$ cat src/rtl/frame_flip_controller_pkg.sv
// illusion_display_pkg: display geometry constants and the flip controller state type
package illusion_display_pkg;
  localparam int FB_WIDTH = 320;
  localparam int FB_HEIGHT = 240;
  localparam int FB_SIZE = FB_WIDTH * FB_HEIGHT;
  localparam int COORD_W = 10;
  typedef enum logic [1:0] {RENDER, WAIT_SYNC, FLIP, WAIT_RELEASE} flip_state_t;
endpackage

$ cat src/rtl/frame_flip_controller_if.sv
// frame_flip_controller_if: renderer/scan inputs and framebuffer control outputs; FLIP_STATS_EN adds anOutRepeatCount
interface frame_flip_controller_if
  import illusion_display_pkg::*;
#(
  parameter int ADDR_W = 18,
  parameter int COUNT_W = 16
);
  logic aFrameDone;
  logic [COORD_W-1:0] aX;
  logic [COORD_W-1:0] aY;
  logic anOutFrameFlipped;
  logic [ADDR_W-1:0] anOutWriteBase;
  logic [ADDR_W-1:0] anOutReadBase;
  logic anOutWriteEnable;
  logic [COUNT_W-1:0] anOutFrameCount;
`ifdef FLIP_STATS_EN
  logic [COUNT_W-1:0] anOutRepeatCount;
  modport master (output aFrameDone, aX, aY, input anOutFrameFlipped, anOutWriteBase, anOutReadBase, anOutWriteEnable, anOutFrameCount, anOutRepeatCount);
  modport slave (input aFrameDone, aX, aY, output anOutFrameFlipped, anOutWriteBase, anOutReadBase, anOutWriteEnable, anOutFrameCount, anOutRepeatCount);
`else
  modport master (output aFrameDone, aX, aY, input anOutFrameFlipped, anOutWriteBase, anOutReadBase, anOutWriteEnable, anOutFrameCount);
  modport slave (input aFrameDone, aX, aY, output anOutFrameFlipped, anOutWriteBase, anOutReadBase, anOutWriteEnable, anOutFrameCount);
`endif
endinterface

$ cat src/rtl/frame_flip_controller_scan_point_detector.sv
// scan_point_detector: one-cycle event when the scan position first arrives at (X, Y)
module scan_point_detector
  import illusion_display_pkg::*;
#(
  parameter int X = 0,
  parameter int Y = 0
) (
  input  logic clk,
  input  logic rst,
  input  logic [COORD_W-1:0] x,
  input  logic [COORD_W-1:0] y,
  output logic hit
);
  logic match, prev_match_d, prev_match_q;
  always_comb begin
    match = x == COORD_W'(X) && y == COORD_W'(Y);
    prev_match_d = match;
    hit = match && !prev_match_q;
  end
  always_ff @(posedge clk) prev_match_q <= rst ? 1'b1 : prev_match_d;
endmodule

$ cat src/rtl/frame_flip_controller.sv
// frame_flip_controller: double-buffer swap at the scan flip point; FLIP_STATS_EN adds a saturating repeat counter
module frame_flip_controller #(
  parameter int FB_SIZE = illusion_display_pkg::FB_SIZE,
  parameter int ADDR_W = 18,
  parameter int FLIP_X = 0,
  parameter int FLIP_Y = 0,
  parameter int COUNT_W = 16
) (
  input logic aClock,
  input logic aReset,
  frame_flip_controller_if.slave bus
);
  import illusion_display_pkg::*;
  flip_state_t state_d, state_q;
  logic sel_d, sel_q, hit;
  logic [COUNT_W-1:0] frame_cnt_d, frame_cnt_q;
  scan_point_detector #(.X(FLIP_X), .Y(FLIP_Y)) u_scan (
    .clk(aClock), .rst(!aReset), .x(bus.aX), .y(bus.aY), .hit(hit)
  );
  always_comb begin
    state_d = state_q == RENDER ? (bus.aFrameDone ? WAIT_SYNC : RENDER)
            : state_q == WAIT_SYNC ? (hit ? FLIP : WAIT_SYNC)
            : state_q == FLIP ? WAIT_RELEASE
            : bus.aFrameDone ? WAIT_RELEASE : RENDER;
    sel_d = sel_q ^ (state_d == FLIP);
    frame_cnt_d = frame_cnt_q + COUNT_W'(state_d == FLIP);
  end
  always_ff @(posedge aClock) begin
    state_q <= !aReset ? RENDER : state_d;
    sel_q <= !aReset ? 1'b0 : sel_d;
    frame_cnt_q <= !aReset ? '0 : frame_cnt_d;
  end
  assign bus.anOutFrameFlipped = state_q == FLIP;
  assign bus.anOutWriteEnable = state_q == RENDER;
  assign bus.anOutWriteBase = sel_q ? ADDR_W'(FB_SIZE) : '0;
  assign bus.anOutReadBase = sel_q ? '0 : ADDR_W'(FB_SIZE);
  assign bus.anOutFrameCount = frame_cnt_q;
`ifdef FLIP_STATS_EN
  logic [COUNT_W-1:0] rpt_cnt_d, rpt_cnt_q;
  always_comb rpt_cnt_d = rpt_cnt_q + COUNT_W'(state_q == RENDER && hit && rpt_cnt_q != '1);
  always_ff @(posedge aClock) rpt_cnt_q <= !aReset ? '0 : rpt_cnt_d;
  assign bus.anOutRepeatCount = rpt_cnt_q;
`endif
endmodule

$ cat src/flat_wrapper.sv
// flat-port wrapper written by rule: the top's interface ports become plain ports
module frame_flip_controller_flat import illusion_display_pkg::*;
#(
  parameter int FB_SIZE = illusion_display_pkg::FB_SIZE,
  parameter int ADDR_W = 18,
  parameter int FLIP_X = 0,
  parameter int FLIP_Y = 0,
  parameter int COUNT_W = 16
)
  (aClock, aReset, bus_aFrameDone, bus_aX, bus_aY, bus_anOutFrameFlipped, bus_anOutWriteBase, bus_anOutReadBase, bus_anOutWriteEnable, bus_anOutFrameCount);
  frame_flip_controller_if #(.ADDR_W(ADDR_W), .COUNT_W(COUNT_W)) bus_i ();
  input logic aClock;
  input logic aReset;
  input wire logic [$bits(bus_i.aFrameDone)-1:0] bus_aFrameDone;
  input wire logic [$bits(bus_i.aX)-1:0] bus_aX;
  input wire logic [$bits(bus_i.aY)-1:0] bus_aY;
  output wire logic [$bits(bus_i.anOutFrameFlipped)-1:0] bus_anOutFrameFlipped;
  output wire logic [$bits(bus_i.anOutWriteBase)-1:0] bus_anOutWriteBase;
  output wire logic [$bits(bus_i.anOutReadBase)-1:0] bus_anOutReadBase;
  output wire logic [$bits(bus_i.anOutWriteEnable)-1:0] bus_anOutWriteEnable;
  output wire logic [$bits(bus_i.anOutFrameCount)-1:0] bus_anOutFrameCount;
  assign bus_i.aFrameDone = bus_aFrameDone;
  assign bus_i.aX = bus_aX;
  assign bus_i.aY = bus_aY;
  assign bus_anOutFrameFlipped = bus_i.anOutFrameFlipped;
  assign bus_anOutWriteBase = bus_i.anOutWriteBase;
  assign bus_anOutReadBase = bus_i.anOutReadBase;
  assign bus_anOutWriteEnable = bus_i.anOutWriteEnable;
  assign bus_anOutFrameCount = bus_i.anOutFrameCount;
  frame_flip_controller #(.FB_SIZE(FB_SIZE), .ADDR_W(ADDR_W), .FLIP_X(FLIP_X), .FLIP_Y(FLIP_Y), .COUNT_W(COUNT_W)) u_core (.aClock(aClock), .aReset(aReset), .bus(bus_i));
endmodule
$ cat config.mk
export PLATFORM = asap7
export DESIGN_NAME = frame_flip_controller_flat
export DESIGN_NICKNAME = d
export VERILOG_FILES = /design/src/rtl/frame_flip_controller_pkg.sv /design/src/rtl/frame_flip_controller_if.sv /design/src/rtl/frame_flip_controller_scan_point_detector.sv /design/src/rtl/frame_flip_controller.sv /design/src/flat_wrapper.sv
export SDC_FILE = /design/constraint.sdc
export NUM_CORES = 1
export LEC_CHECK = 0
export ABC_AREA = 1
export BUFFER_PORTS_ARGS = -buffer_cell BUFx2_ASAP7_75t_R
export CORE_MARGIN = 0.5
export CORE_UTILIZATION = 30
export CORNER = WC
export CTS_CLUSTER_DIAMETER = 8
export DETAILED_ROUTE_END_ITERATION = 8
export GPL_TIMING_DRIVEN = 0
export PLACE_DENSITY = 0.61
export SYNTH_ARGS = -nofsm -noshare
export SYNTH_HDL_FRONTEND = slang
export SYNTH_SLANG_ARGS = --single-unit
$ cat constraint.sdc
# times in ps, capacitances in fF
create_clock -name aClock -period 325 [get_ports aClock]
set_input_delay 32.5 -clock aClock [delete_from_list [all_inputs] [get_ports aClock]]
set_output_delay 32.5 -clock aClock [all_outputs]
set_load 10 [all_outputs]
== Word-level counts from Yosys, hierarchy flattened ==
Index checks and enable logic that the tools add are counted.
W data, S select, Z words.

* Input port bits: 23
* Flip-flop bits (word level): 20
* Word-level logic and storage cells: 23
* Output and inout port bits: 54

* Bitwise logic cells: 1
* Add/sub/neg operators: 1
* Muxes and demuxes: 8
* Eq/ne operators: 3
* Reductions and logical operators: 6

{| class="wikitable"
|+ Operators by type and width
! operator !! number
|-
| $mux W17 || 2
|-
| $logic_not A10 Y1 || 2
|-
| $add A16 B1 Y16 || 1
|-
| $mux W2 || 5
|-
| $eq A2 B2 Y1 const B || 2
|-
| $eq A2 B1 Y1 const B || 1
|-
| $logic_and A1 B1 Y1 || 2
|-
| $logic_not A2 Y1 || 1
|-
| $logic_not A1 Y1 || 1
|-
| $mux W1 || 1
|-
| $xor A1 B1 Y1 || 1
|}

== Longest topological paths before layout ==
Gate-level depths: netlist (run 1).

* Depth after elaboration: 8
* Depth in mapped cells: 9
* Gate-level depth less buffers: 9

== By module ==
From an unflattened synthesis (run 1), not the netlist that was laid out.

* Cells, all modules: 196
* Area total of the unflattened synthesis: 22.453 µm²

{| class="wikitable"
|+ Modules (own cells, without submodules)
! module !! sequential area each (µm²) !! area an instance (µm²) !! cells each !! instances
|-
| frame_flip_controller || 5.540 || 20.164 || 173 || 1
|-
| scan_point_detector || 0.292 || 2.289 || 23 || 1
|}

== Worst setup path before layout (run 1) ==
No wires, ideal clock.

* Path type: reg2reg
* From: register u_core.frame_cnt_q[1], in the netlist u_core.bus.anOutFrameCount[1]
* To: register u_core.frame_cnt_q[10], in the netlist u_core.bus.anOutFrameCount[10]
* Cell stages (with the launch flop): 8
* Arrival time: 383.1 ps
* Buffers on the path: 0
* Data required time: 295.4 ps
* Setup time: 29.6 ps
* Period minus slack after synthesis: 412.6 ps
* Slack: -87.6 ps
* Cells stage by stage: DFFHQNx1 -> INVx2 -> AND4x2 -> INVx1 -> NOR3x2 -> NAND2x1 -> NOR2x1 -> OA21x2

* Cells in the longest elaborated chain, start to end: 1

{| class="wikitable"
|+ Ends and longest elaborated chain
! what !! RTL line !! text
|-
| start, declared || frame_flip_controller.sv:16 || <nowiki>logic [COUNT_W-1:0] frame_cnt_d, frame_cnt_q;</nowiki>
|-
| start signal, assigned || frame_flip_controller.sv:31 || <nowiki>frame_cnt_q <= !aReset ? '0 : frame_cnt_d;</nowiki>
|-
| $add A16 B1 Y16 || frame_flip_controller.sv:26 || <nowiki>frame_cnt_d = frame_cnt_q + COUNT_W'(state_d == FLIP);</nowiki>
|}

No other way between the ends.
A chain may end at the register's enable or synchronous reset.

== Worst setup path in the final report (run 1) ==
* From: register u_core.state_q[0]
* To: register u_core.frame_cnt_q[12], in the netlist u_core.bus.anOutFrameCount[12]

* Cells in the longest elaborated chain, start to end: 6
* Elaborated cells on any way between the ends: 8
* Classes of those cells: 1 x add/sub; 3 x eq/ne; 3 x mux; 1 x reduce/logical

{| class="wikitable"
|+ Ends and longest elaborated chain
! what !! RTL line !! text
|-
| start, declared || frame_flip_controller.sv:14 || <nowiki>flip_state_t state_d, state_q;</nowiki>
|-
| start signal, assigned || frame_flip_controller.sv:29 || <nowiki>state_q <= !aReset ? RENDER : state_d;</nowiki>
|-
| $eq A2 B2 Y1 || frame_flip_controller.sv:23 || <nowiki>: state_q == FLIP ? WAIT_RELEASE</nowiki>
|-
| $mux W2 || frame_flip_controller.sv:23 ||
|-
| $mux W2 || frame_flip_controller.sv:22 || <nowiki>: state_q == WAIT_SYNC ? (hit ? FLIP : WAIT_SYNC)</nowiki>
|-
| $mux W2 * || frame_flip_controller.sv:21 || <nowiki>state_d = state_q == RENDER ? (bus.aFrameDone ? WAIT_SYNC : RENDER)</nowiki>
|-
| $eq A2 B2 Y1 * || frame_flip_controller.sv:26 ||
|-
| $add A16 B1 Y16 * || frame_flip_controller.sv:26 ||
|}

Every way passes the cells marked *; elsewhere a longest branch is shown, timed or not.

==> impl_summary.txt, run 1 <==
----------------------------------------------------
[Yosys]
  Synth Cell Area ... 19.9 µm²
  Synthesized netlist cell count ... 171
  List of most frequent post-synthesis cells ... BUFx2_ASAP7_75t_R (36), DFFHQNx1_ASAP7_75t_R (20), NOR2x1_ASAP7_75t_R (18)
  Area share of the largest cell type after synthesis ... 29.3%
  Synthesis Warnings ... 1
  Mean area per synthesized cell ... 0.116 µm²
  Yosys reg bits ... 20
  Area share of fa/ha/maj cells after synthesis ... 0%
  Library cell with the highest instance count after synthesis ... BUFx2_ASAP7_75t_R
  Yosys cell types ... 25
  Main combinational cell family by area after synthesis ... simple AND/OR/NAND/NOR gates
  Share of flip-flops with an asynchronous set or reset ... 0%
  Area share of and/or/nand/nor cells after synthesis ... 38.6%
  Main synth FF type ... DFFHQNx1_ASAP7_75t_R
  Synth area leader ... DFFHQNx1_ASAP7_75t_R
  Cell types with the largest area share after synthesis ... DFFHQNx1_ASAP7_75t_R (29%), BUFx2_ASAP7_75t_R (13%), NOR2x1_ASAP7_75t_R (7.9%)
  XOR/XNOR Fraction of Synth Area ... 0.880%
  Proportion of synthesized chip area in sequential cells ... 29.3%
  Compound-gate portion of the synthesized area ... 10.9%

[Timing]
  Worst slew margin ... 74.1%
  Final setup violation count ... 14
  Setup repair after global routing missed its margin ... yes
  Worst-Margin Slew ... 82.7 ps
  Count of final max-slew check failures ... 0
  Final hold violations ... 0
  Post-layout min period ... 368 ps
  Maximum clock frequency ... 2.72 GHz
  Fin Setup TNS ... -379 ps
  Clk_skew ... 5.75 ps
  Crit path setup slack, layout ... -42.7 ps
  Ratio of final minimum period to clock period ... 113%

[Clock network]
  CTS Sinks ... 20
  Clock buffer count from CTS ... 3
  Hold-fix buffer count after cts ... 0
  CTS tree ... done
  Clock latency on the worst-skew pair ... 69 ps
  Maximum level of the CTS H-tree ... 1
  Maximum buffer depth of the clock tree ... 2
  Clock slew at reported path FFs ... 56 ps
  Clock root cell ... BUFx2_ASAP7_75t_R

[Placed design]
  DP Wirelength ... 263 µm
  Placed Cells incl. Taps ... 306
  Final estimated routing congestion in global placement ... 0.491
  Port buffer count ... 48

[Detailed routing]
  Drc violations ... 0
  DRT iter0 DRCs ... 29
  Total via count after detailed routing ... 1,502
  Post-route M2 wirelength ... 119 µm
  Avg WL per Cell ... 0.958 µm
  Drt via density ... 4.51
  Routed M3 length ... 152 µm
  M4 Routed Length ... 26 µm
  Final ANT Viol Nets ... 0
  Detailed Routing Iterations Pass 1 ... 2
  Post-Route WL ... 319 µm

[Floorplanning]
  Die outline area ... 83.6 µm²
  Core area ... 65.6 µm²
  Die W ... 9.14 µm
  Starting utilization of the core area ... 30.3%
  Total I/O pin count ... 77
  Height of the die ... 9.14 µm
  Std cell rows ... 30

[GRT]
  Largest net degree at the start of global routing ... 12
  Overall fraction of global-route tracks in use ... 5.01%
  Vias in the first global route ... 1,563
  Global-route congestion overflow total ... 0
  Wire length of the first global-routing pass ... 573 µm

[Worst setup path]
  CP Capture Type ... register
  Startpoint kind of the worst setup timing path ... register
  Crit Path Class ... register to register
  Endpoint required time on the critical path ... 375 ps
  Maximum fanout along the worst path ... 7
  Worst path arrival time ... 418 ps

[Outcome]
  Status ... complete, but fails checks
  Failing checks ... setup timing

[Power]
  Areal power density over the cells ... 4120 nW/µm²
  Largest vdd supply drop ... 0.000842 V
  Leakage ... 0.445 µW

[Final layout]
  Area grow syn2layout ... 48.5%
  Antenna Diode Count ... 0
  Number of standard cells in the layout, taps in and fillers out ... 333
  Share of cells above drive strength 1 ... 57.9%
  Net count, final ... 297

[Flow run]
  Reported max-cap violation count ... 0

[Min path]
  HP Class ... input pin to register

----------------------------------------------------
-- what timing repair did --
| action | CTS | global route |
|---|---|---|
| hold endpoints to repair | 0 | 0 |
| pin swaps | 11 | 7 |
| setup buffers | 19 | 4 |
| setup endpoints to repair | 20 | 25 |
| gates resized for setup | 11 | 20 |
-- cells in the final DEF, fill, tap and decap left out, types with 2 or more instances in the layout --
cell	instances
INVx3_ASAP7_75t_R	3
DFFHQNx1_ASAP7_75t_R	20
NOR2x2_ASAP7_75t_R	6
OR3x1_ASAP7_75t_R	2
NOR2x1_ASAP7_75t_R	18
AND3x4_ASAP7_75t_R	2
BUFx3_ASAP7_75t_R	10
NOR3x2_ASAP7_75t_R	3
INVx2_ASAP7_75t_R	11
OA21x2_ASAP7_75t_R	5
AOI21x1_ASAP7_75t_R	5
AND2x2_ASAP7_75t_R	3
NAND3x2_ASAP7_75t_R	3
BUFx6f_ASAP7_75t_R	8
TIELOx1_ASAP7_75t_R	28
NAND2x1_ASAP7_75t_R	8
AO21x1_ASAP7_75t_R	11
AND3x1_ASAP7_75t_R	6
AND3x2_ASAP7_75t_R	2
BUFx2_ASAP7_75t_R	92
INVx1_ASAP7_75t_R	12
NAND2x2_ASAP7_75t_R	6
-- metrics by stage --
step                      setup slack (ps)  util (%)  power, µW  hold slack (ps)  area, µm²
after floorplan                      -66.8         -       88.6             54.9       21.4
after global placement               -70.3      40.6       93.4             83.2       26.6
after detailed placement             -69.5      40.6       93.5             83.5       26.6
after CTS                            -46.3      43.7        122             11.7       28.7
after global routing                 -60.1      45.0        125             13.1       29.5
final                                -42.7      45.0        122             10.5       29.5
-- report_power, final --
group / switching, µW / internal (µW)
clock network: 18.2 / 11.8
registers: 0.198 / 57.0
logic: 24.4 / 9.67
-- final timing paths --
kind                                             from                                        end  slack (ps)  cells past startpoint
min reg2reg  u_core.bus.anOutFrameCount[7]$_SDFF_PN0_   u_core.bus.anOutFrameCount[7]$_SDFF_PN0_          82                      1
max                      u_core.state_q[0]$_SDFF_PN0_  u_core.bus.anOutFrameCount[12]$_SDFF_PN0_         -43                      8
min                                            aReset  u_core.bus.anOutFrameCount[15]$_SDFF_PN0_          11                      3
max reg2reg              u_core.state_q[0]$_SDFF_PN0_  u_core.bus.anOutFrameCount[12]$_SDFF_PN0_         -43                      8
-- layout make-up --
cell class / count / area (µm²)
multi-input combinational: 87 / 10.4
timing repair buffer: 71 / 5.90
fill: 361 / 36.1
tap: 60 / 1.75
sequential: 20 / 5.83
clock buffer: 4 / 0.335
tie: 28 / 1.22
inverter: 27 / 1.47
buffer: 36 / 2.62
-- cells by family (layout without fill, tap and decap cells) --
group,count (synthesis),count (layout)
other cells,1,28
xor+xnor,1,1
flops,20,20
buf+inv,63,138
simple gates,64,64
compound gates,22,22
-- registers in the layout, summed over array words and instances (netlist names) --
signal and flops:
u_core.state_q 2, u_core.u_scan.prev_match_q 1, u_core.bus.anOutFrameCount 16, u_core.sel_q 1
-- layer usage --
metal	global-route usage (%)	up-vias	part of all wire (%)
M7	0	-	0
M6	0	0	0
M5	2.70	0	6.6
M4	1.68	39	8.2
M3	9.79	88	48
M2	10.3	712	37
M1	-	663	-
-- critical path, stage by stage (launching register included) --
cell and delay (ps):
DFFHQNx1_ASAP7_75t_R 95, INVx2_ASAP7_75t_R 19, AND3x4_ASAP7_75t_R 43, INVx4_ASAP7_75t_R 15, NOR3x2_ASAP7_75t_R 25, NAND3x2_ASAP7_75t_R 47
NOR3x2_ASAP7_75t_R 40, AO21x1_ASAP7_75t_R 48, NOR2x2_ASAP7_75t_R 15
No activity file was read; power rests on OpenSTA's default activity.
==> inputs of run 2 (changes only) <==
CORE_UTILIZATION = 43   (was 30)
PLACE_DENSITY = 0.8   (was 0.61)
==> run 2 against run 1 <==
The flow still finishes with violations (setup timing). Combinational power is 3% higher. First-iteration DRC count is 10% lower. Cell area is 0.94% lower. Sequential power hardly changed. Sequential share of layout area is 0.19 points higher. Clock power is 1% lower. Worst hold slack worse by 1.6 ps. Clock skew is 0.37 ps higher. Largest cell class unchanged.
==> impl_summary.txt, run 2 (same netlist as run 1, synthesis figures left out) <==
----------------------------------------------------
[Outcome]
  Status ... complete, but fails checks
  Failing checks ... setup timing

[Final layout]
  Area grow syn2layout ... 47.1%
  Max FFs per register ... 16 (unchanged)
  Filler Cells Inserted ... 263 (-27%)
  Net count, final ... 299 (+0.67%)
  Share of cells above drive strength 1 ... 58.2% (+0.31 points)
  Commonest cells after routing, fill and taps aside ... BUFx2_ASAP7_75t_R (93), TIELOx1_ASAP7_75t_R (28), DFFHQNx1_ASAP7_75t_R (20), NOR2x1_ASAP7_75t_R (18)
  Antenna Diode Count ... 0 (unchanged)
  Most common library cell in the layout ignoring fill and taps ... BUFx2_ASAP7_75t_R
  Number of standard cells in the layout, taps in and fillers out ... 325 (-2.4%)

[Placed design]
  Final estimated routing congestion in global placement ... 0.490 (-0.31%)
  Port buffer count ... 48 (unchanged)
  DP Wirelength ... 252 µm (-4.0%)
  Placed Cells incl. Taps ... 296 (-3.3%)

[Timing]
  Maximum clock frequency ... 2.76 GHz (+1.5%)
  Setup repair after global routing missed its margin ... yes
  Post-layout min period ... 362 ps (-5.36 ps)
  Worst slew margin ... 73.7% (-0.40 points)
  Final setup violation count ... 16 (+2)
  Ratio of final minimum period to clock period ... 111% (-1.6 points)
  Worst hold-check slack ... 8.90 ps (-1.64 ps)
  Clk_skew ... 6.12 ps (+0.371 ps)
  Count of final max-slew check failures ... 0 (unchanged)
  Crit path setup slack, layout ... -37.3 ps (+5.36 ps)
  Final hold violations ... 0 (unchanged)
  Fin Setup TNS ... -402 ps (-23.5 ps)
  Worst-Margin Slew ... 84.0 ps (+1.27 ps)

[Floorplanning]
  Height of the die ... 7.80 µm (-15%)
  Core area ... 45.6 µm² (-31%)
  Total I/O pin count ... 77 (unchanged)
  Starting utilization of the core area ... 43.6% (+13 points)
  Die W ... 7.80 µm (-15%)
  Die outline area ... 60.8 µm² (-27%)
  Std cell rows ... 25 (-17%)

[Clock network]
  Clock buffer count from CTS ... 3 (unchanged)
  Clock root cell ... BUFx2_ASAP7_75t_R
  CTS Sinks ... 20 (unchanged)
  Hold-fix buffer count after cts ... 0 (unchanged)
  CTS tree ... done
  Clock latency on the worst-skew pair ... 69 ps (about the same)
  Clock slew at reported path FFs ... 55 ps (about the same)
  Maximum buffer depth of the clock tree ... 2 (unchanged)
  Maximum level of the CTS H-tree ... 1 (unchanged)

[Detailed routing]
  Detailed Routing Iterations Pass 1 ... 6 (+4)
  Total via count after detailed routing ... 1,515 (+0.87%)
  Avg WL per Cell ... 0.982 µm (+2.5%)
  Drt via density ... 4.66 (+3.3%)
  Post-Route WL ... 319 µm (unchanged)
  DRT iter0 DRCs ... 26 (-10%)
  Drc violations ... 0 (unchanged)
  Final ANT Viol Nets ... 0 (unchanged)

[Worst setup path]
  Maximum fanout along the worst path ... 7 (unchanged)
  R2r worst-path depth ... 9 (+1)
  CP Capture Type ... register
  Crit Path Class ... register to register
  Endpoint required time on the critical path ... 374 ps (about the same)
  Worst path arrival time ... 411 ps (-7 ps)
  Levels on crit path ... 9 (+1)
  Slowest stage cell, crit path ... DFFHQNx1_ASAP7_75t_R
  Slack of the worst reg-to-reg path ... -37 ps (+5 ps)
  R2R Path End ... u_core.bus.anOutFrameCount[13]$_SDFF_PN0_
  Cell occurring most often along the worst timing path ... NOR3x2_ASAP7_75t_R
  Startpoint kind of the worst setup timing path ... register
  Kind of cell with the highest combined delay on the critical path ... simple AND/OR/NAND/NOR gates
  Critical path, cell by cell ... INVx2 > AND3x4 > INVx4 > NOR3x2 > NAND3x2 > NOR3x2 > BUFx3 > AOI21x1 > NOR2x2
  Source of the worst register-to-register timing path ... u_core.state_q[0]$_SDFF_PN0_
  Number of buffer and inverter instances along the worst setup path ... 3 (+1)
  Max incr delay on CP ... 96 ps (about the same)

[Min path]
  HP Class ... input pin to register
  Hold path startpoint ... aReset
  Depth of the worst hold-timing path ... 3 (unchanged)
  WHS Endpoint ... u_core.bus.anOutFrameCount[15]$_SDFF_PN0_

[Flow run]
  Reported max-cap violation count ... 0 (unchanged)

[Power]
  Areal power density over the cells ... 4180 nW/µm² (+1.4%)
  Leakage ... 0.435 µW (-2.2%)
  Largest vdd supply drop ... 0.00145 V (+72%)

[GRT]
  Global-route congestion overflow total ... 0 (unchanged)
  Largest net degree at the start of global routing ... 12 (unchanged)
  Wire length of the first global-routing pass ... 527 µm (-8.0%)
  Overall fraction of global-route tracks in use ... 6.74% (+1.7 points)
  Vias in the first global route ... 1,427 (-8.7%)

----------------------------------------------------
-- run 2: cell count changes in the layout (fill, tap and decap cells not counted) --
cell / change
BUFx6f_ASAP7_75t_R: -4
BUFx4f_ASAP7_75t_R: +3
BUFx2_ASAP7_75t_R: +1
BUFx3_ASAP7_75t_R: +2
-- run 2: area by class of cell --
| class | instances | area, µm² | area share (%) |
|---|---|---|---|
| timing repair buffer | 73 | 5.92 | 20.2 |
| inverter | 27 | 1.47 | 5.03 |
| tap | 50 | 1.46 | 4.99 |
| buffer | 36 | 2.62 | 8.97 |
| multi-input combinational | 87 | 10.4 | 35.5 |
| sequential | 20 | 5.83 | 19.9 |
| tie | 28 | 1.22 | 4.19 |
| clock buffer | 4 | 0.335 | 1.15 |
-- run 2: how the worst max path moves through the flow --
stage / start / endpoint
floorplan: u_core.bus.anOutFrameCount[1]$_SDFF_PN0_ / u_core.bus.anOutFrameCount[11]$_SDFF_PN0_
finish: u_core.state_q[0]$_SDFF_PN0_ / u_core.bus.anOutFrameCount[13]$_SDFF_PN0_
detailed placement: u_core.state_q[1]$_SDFF_PN0_ / u_core.bus.anOutFrameCount[12]$_SDFF_PN0_
global placement: u_core.state_q[1]$_SDFF_PN0_ / u_core.bus.anOutFrameCount[13]$_SDFF_PN0_
CTS: u_core.state_q[0]$_SDFF_PN0_ / u_core.bus.anOutFrameCount[14]$_SDFF_PN0_
global route: u_core.state_q[0]$_SDFF_PN0_ / u_core.bus.anOutFrameCount[13]$_SDFF_PN0_
-- run 2: metrics by stage --
step           power, µW  utilization (%)  worst slack, ps  area, µm²
3_5_place_dp        93.5             57.8            -67.1       26.3
5_1_grt              125             64.2            -51.3       29.2
4_1_cts              122             62.9            -43.7       28.7
2_1_floorplan       88.6                -            -66.8       21.4
6_report             122             64.2            -37.3       29.2
3_3_place_gp        93.3             57.8            -65.7       26.3
-- run 2: where the power goes --
| group | switching [µW] | internal (µW) |
|---|---|---|
| Sequential | 0.201 | 57.0 |
| Clock | 17.8 | 11.8 |
| Combinational | 24.6 | 10.3 |
| Total | 42.6 | 79.2 |
-- run 2: layer usage --
layer | wire, µm | global-route usage, % | up-vias
M5 | 25 | 3.53 | 0
M3 | 147 | 13.0 | 93
M7 | 0 | 0 | -
M2 | 118 | 14.1 | 715
M4 | 28 | 2.46 | 40
M1 | - | - | 667
M6 | 0 | 0 | 0
-- run 2: repair_timing --
item	CTS	global route
hold endpoints to repair	0	0
setup buffers	22	3
gates resized for setup	10	15
pin swaps	17	14
endpoints found under the setup margin	20	25
-- run 2: tightest hold or removal path: cells and delay by family --
| kind | cells | cell delay, ps |
|---|---|---|
| AO/OA/AOI/OAI | 1 | 19 |
| buffers and inverters | 2 | 54 |
==> inputs of run 3 (changes only) <==
ABC_AREA = not set   (was 1)
CORE_UTILIZATION = 41   (was 43)
PLACE_DENSITY = 0.79   (was 0.8)
SLEW_MARGIN = 20   (was not set)
==> run 3 against run 2 <==
The flow still finishes with violations (setup timing). Maximum frequency decreased by 16%. Flip-flop and latch count did not move. Cell count down 9.2%. Worst hold slack gained 13 ps. Combinational power down 12%. Critical path depth fell by 4. Global-route usage up 0.60 points.
==> impl_summary.txt, run 3 <==
----------------------------------------------------
[Worst setup path]
  Worst path arrival time ... 480 ps (+69 ps)
  Startpoint kind of the worst setup timing path ... register
  Maximum fanout along the worst path ... 4 (-3)
  Number of buffer and inverter instances along the worst setup path ... 0 (-3)
  Critical path, cell by cell ... OR4x2 > OR5x1 > OR5x1 > XNOR2x2 > AND2x2
  Slowest stage cell, crit path ... OR5x1_ASAP7_75t_R
  Cell occurring most often along the worst timing path ... OR5x1_ASAP7_75t_R
  Kind of cell with the highest combined delay on the critical path ... simple AND/OR/NAND/NOR gates
  CP Capture Type ... register
  Crit Path Class ... register to register
  Endpoint required time on the critical path ... 373 ps (about the same)
  Max incr delay on CP ... 97 ps (about the same)

[Detailed routing]
  Avg WL per Cell ... 1.12 µm (+14%)
  Post-route M2 wirelength ... 118 µm (unchanged)
  Top Layer Used ... M5
  Detailed Routing Iterations Pass 1 ... 2 (-4)
  Final ANT Viol Nets ... 0 (unchanged)
  Routed M3 length ... 146 µm (-0.68%)
  Post-Route WL ... 330 µm (+3.4%)
  Drt via density ... 5.09 (+9.2%)
  M4 Routed Length ... 35 µm (+25%)
  Drc violations ... 0 (unchanged)
  DRT iter0 DRCs ... 34 (+31%)
  Total via count after detailed routing ... 1,501 (-0.92%)

[Min path]
  HP Class ... input pin to register

[Placed design]
  Final estimated routing congestion in global placement ... 0.489 (-0.16%)
  Placed Cells incl. Taps ... 281 (-5.1%)
  DP Wirelength ... 259 µm (+2.6%)
  Port buffer count ... 48 (unchanged)

[Power]
  Largest vdd supply drop ... 0.00127 V (-12%)
  Leakage ... 0.393 µW (-9.7%)
  Areal power density over the cells ... 4420 nW/µm² (+5.9%)

[GRT]
  Global-route congestion overflow total ... 0 (unchanged)
  Vias in the first global route ... 1,433 (+0.42%)
  Wire length of the first global-routing pass ... 547 µm (+3.8%)
  Overall fraction of global-route tracks in use ... 7.34% (+0.60 points)
  Largest net degree at the start of global routing ... 11 (-1)

[Clock network]
  Clock buffer count from CTS ... 3 (unchanged)
  Maximum level of the CTS H-tree ... 1 (unchanged)
  CTS tree ... done
  Clock slew at reported path FFs ... 48 ps (-7 ps)
  Clock root cell ... BUFx2_ASAP7_75t_R
  CTS Sinks ... 20 (unchanged)
  Clock latency on the worst-skew pair ... 67 ps (-2 ps)
  Maximum buffer depth of the clock tree ... 2 (unchanged)

[Floorplanning]
  Height of the die ... 7.58 µm (-2.8%)
  Core area ... 42.3 µm² (-7.1%)
  Total I/O pin count ... 77 (unchanged)
  Std cell rows ... 24 (-4.0%)
  Starting utilization of the core area ... 41.9% (-1.7 points)
  Die outline area ... 57.4 µm² (-5.6%)
  Die W ... 7.58 µm (-2.8%)

[Timing]
  Post-layout min period ... 432 ps (+69.5 ps)
  Worst slew margin ... 74.6% (+0.89 points)
  Maximum clock frequency ... 2.32 GHz (-16%)
  Worst hold-check slack ... 21.7 ps (+12.8 ps)
  Ratio of final minimum period to clock period ... 133% (+21 points)
  Final setup violation count ... 14 (-2)
  Crit path setup slack, layout ... -107 ps (-69.5 ps)
  Count of final max-slew check failures ... 0 (unchanged)
  Worst-Margin Slew ... 81.2 ps (-2.85 ps)
  Setup repair after global routing missed its margin ... yes
  Clk_skew ... 5.56 ps (-0.567 ps)
  Final hold violations ... 0 (unchanged)

[Final layout]
  Commonest cells after routing, fill and taps aside ... BUFx2_ASAP7_75t_R (90), TIELOx1_ASAP7_75t_R (28), DFFHQNx1_ASAP7_75t_R (20), INVx1_ASAP7_75t_R (17), OR3x1_ASAP7_75t_R (12)
  Number of standard cells in the layout, taps in and fillers out ... 295 (-9.2%)
  Combined area of the multi-input logic cells ... 7.89 µm² (-24%)
  Max FFs per register ... 16 (unchanged)
  Sequential cell area in the final layout ... 5.83 µm² (unchanged)
  Filler Cells Inserted ... 248 (-5.7%)
  Most common library cell in the layout ignoring fill and taps ... BUFx2_ASAP7_75t_R
  Share of cells above drive strength 1 ... 54.7% (-3.5 points)
  Area grow syn2layout ... 42.3%
  Net count, final ... 272 (-9.0%)
  Antenna Diode Count ... 0 (unchanged)

[Yosys]
  Synthesis Warnings ... 1 (unchanged)
  List of most frequent post-synthesis cells ... BUFx2_ASAP7_75t_R (40), DFFHQNx1_ASAP7_75t_R (20), INVx1_ASAP7_75t_R (19)
  Mean area per synthesized cell ... 0.112 µm² (-3.4%)
  Share of flip-flops with an asynchronous set or reset ... 0% (unchanged)
  Synth area leader ... DFFHQNx1_ASAP7_75t_R
  Yosys cell types ... 22 (-12%)
  Synth Cell Area ... 17.7 µm² (-11%)
  Synthesized netlist cell count ... 158 (-7.6%)
  Library cell with the highest instance count after synthesis ... BUFx2_ASAP7_75t_R
  Proportion of synthesized chip area in sequential cells ... 32.9% (+3.5 points)
  Area share of the largest cell type after synthesis ... 32.9% (+3.5 points)
  Yosys reg bits ... 20 (unchanged)
  Main synth FF type ... DFFHQNx1_ASAP7_75t_R
  Cell types with the largest area share after synthesis ... DFFHQNx1_ASAP7_75t_R (33%), BUFx2_ASAP7_75t_R (16%), OR3x1_ASAP7_75t_R (5.9%)

[Outcome]
  Status ... complete, but fails checks
  Failing checks ... setup timing

[Flow run]
  Reported max-cap violation count ... 0 (unchanged)

----------------------------------------------------
[run 3: kinds of logic (layout without fill, tap and decap cells)]
| kind of cell | count (synthesis) | after routing | synth area share [%] |
|---|---|---|---|
| buffers and inverters | 61 | 123 | 22.4 |
| other | 1 | 28 | 0.247 |
| and+or+nand+nor | 55 | 55 | 29.4 |
| DFF | 20 | 20 | 32.9 |
| xor gates and xnor gates | 6 | 6 | 5.42 |
| AOI/OAI and AO/OA | 15 | 15 | 9.61 |
[run 3: worst paths after layout]
path                                                                start  depth (start not counted)                                   endpoint  slack [ps]
worst max-delay path             u_core.bus.anOutFrameCount[5]$_SDFF_PN0_                          5  u_core.bus.anOutFrameCount[14]$_SDFF_PN0_        -107
worst min-delay path                                            bus_aY[5]                          3      u_core.u_scan.prev_match_q$_SDFF_PN1_          22
worst max register to register   u_core.bus.anOutFrameCount[5]$_SDFF_PN0_                          5  u_core.bus.anOutFrameCount[14]$_SDFF_PN0_        -107
worst min register to register  u_core.bus.anOutFrameCount[13]$_SDFF_PN0_                          2  u_core.bus.anOutFrameCount[13]$_SDFF_PN0_         106
[run 3: worst reg2reg max path, stage delays in order, from the launching register on]
cell and delay [ps]:
DFFHQNx1_ASAP7_75t_R 92, OR4x2_ASAP7_75t_R 70, OR5x1_ASAP7_75t_R 73, OR5x1_ASAP7_75t_R 97
XNOR2x2_ASAP7_75t_R 53, AND2x2_ASAP7_75t_R 28
[run 3: area by class of cell]
class	count	share of cell area, %
multi-input combinational	76	31.2
sequential	20	23.1
timing repair buffer	61	19.1
buffer	40	12.0
tap	48	5.54
tie	28	4.85
inverter	19	3.41
clock buffer	3	0.866
[run 3: through the flow]
| stage | cell area [µm²] | total power, µW | util [%] | setup WS (ps) | TNS [ps] |
|---|---|---|---|---|---|
| final | 25.3 | 112 | 59.6 | -107 | -942 |
| after detailed placement | 23.9 | 89.9 | 56.5 | -150 | -1552 |
| after global placement | 23.9 | 89.9 | 56.5 | -149 | -1550 |
| after CTS | 24.7 | 112 | 58.2 | -105 | -890 |
| after floorplan | 19.0 | 85.4 | - | -135 | -1180 |
| after global routing | 25.3 | 115 | 59.6 | -118 | -1068 |
[run 3: timing repair]
item	4_1_cts	5_1_grt
setup buffers	8	6
gates resized for setup	4	15
setup endpoints to repair	20	23
pin swaps	9	5
hold buffers	0	0
gates cloned	1	0
[run 3: routing by layer]
metal,global-route usage (%),up-vias
M5,3.43,0
M3,14.7,106
M2,14.2,705
M7,0,-
M1,-,642
M6,0,0
M4,3.41,48
[run 3: report_power, final]
part           internal, µW  leakage (µW)  switching [µW]
logic                  8.66         0.339            22.0
clock network          7.49       0.00283            15.9
registers              57.1        0.0511           0.236
total                  73.2         0.393            38.1
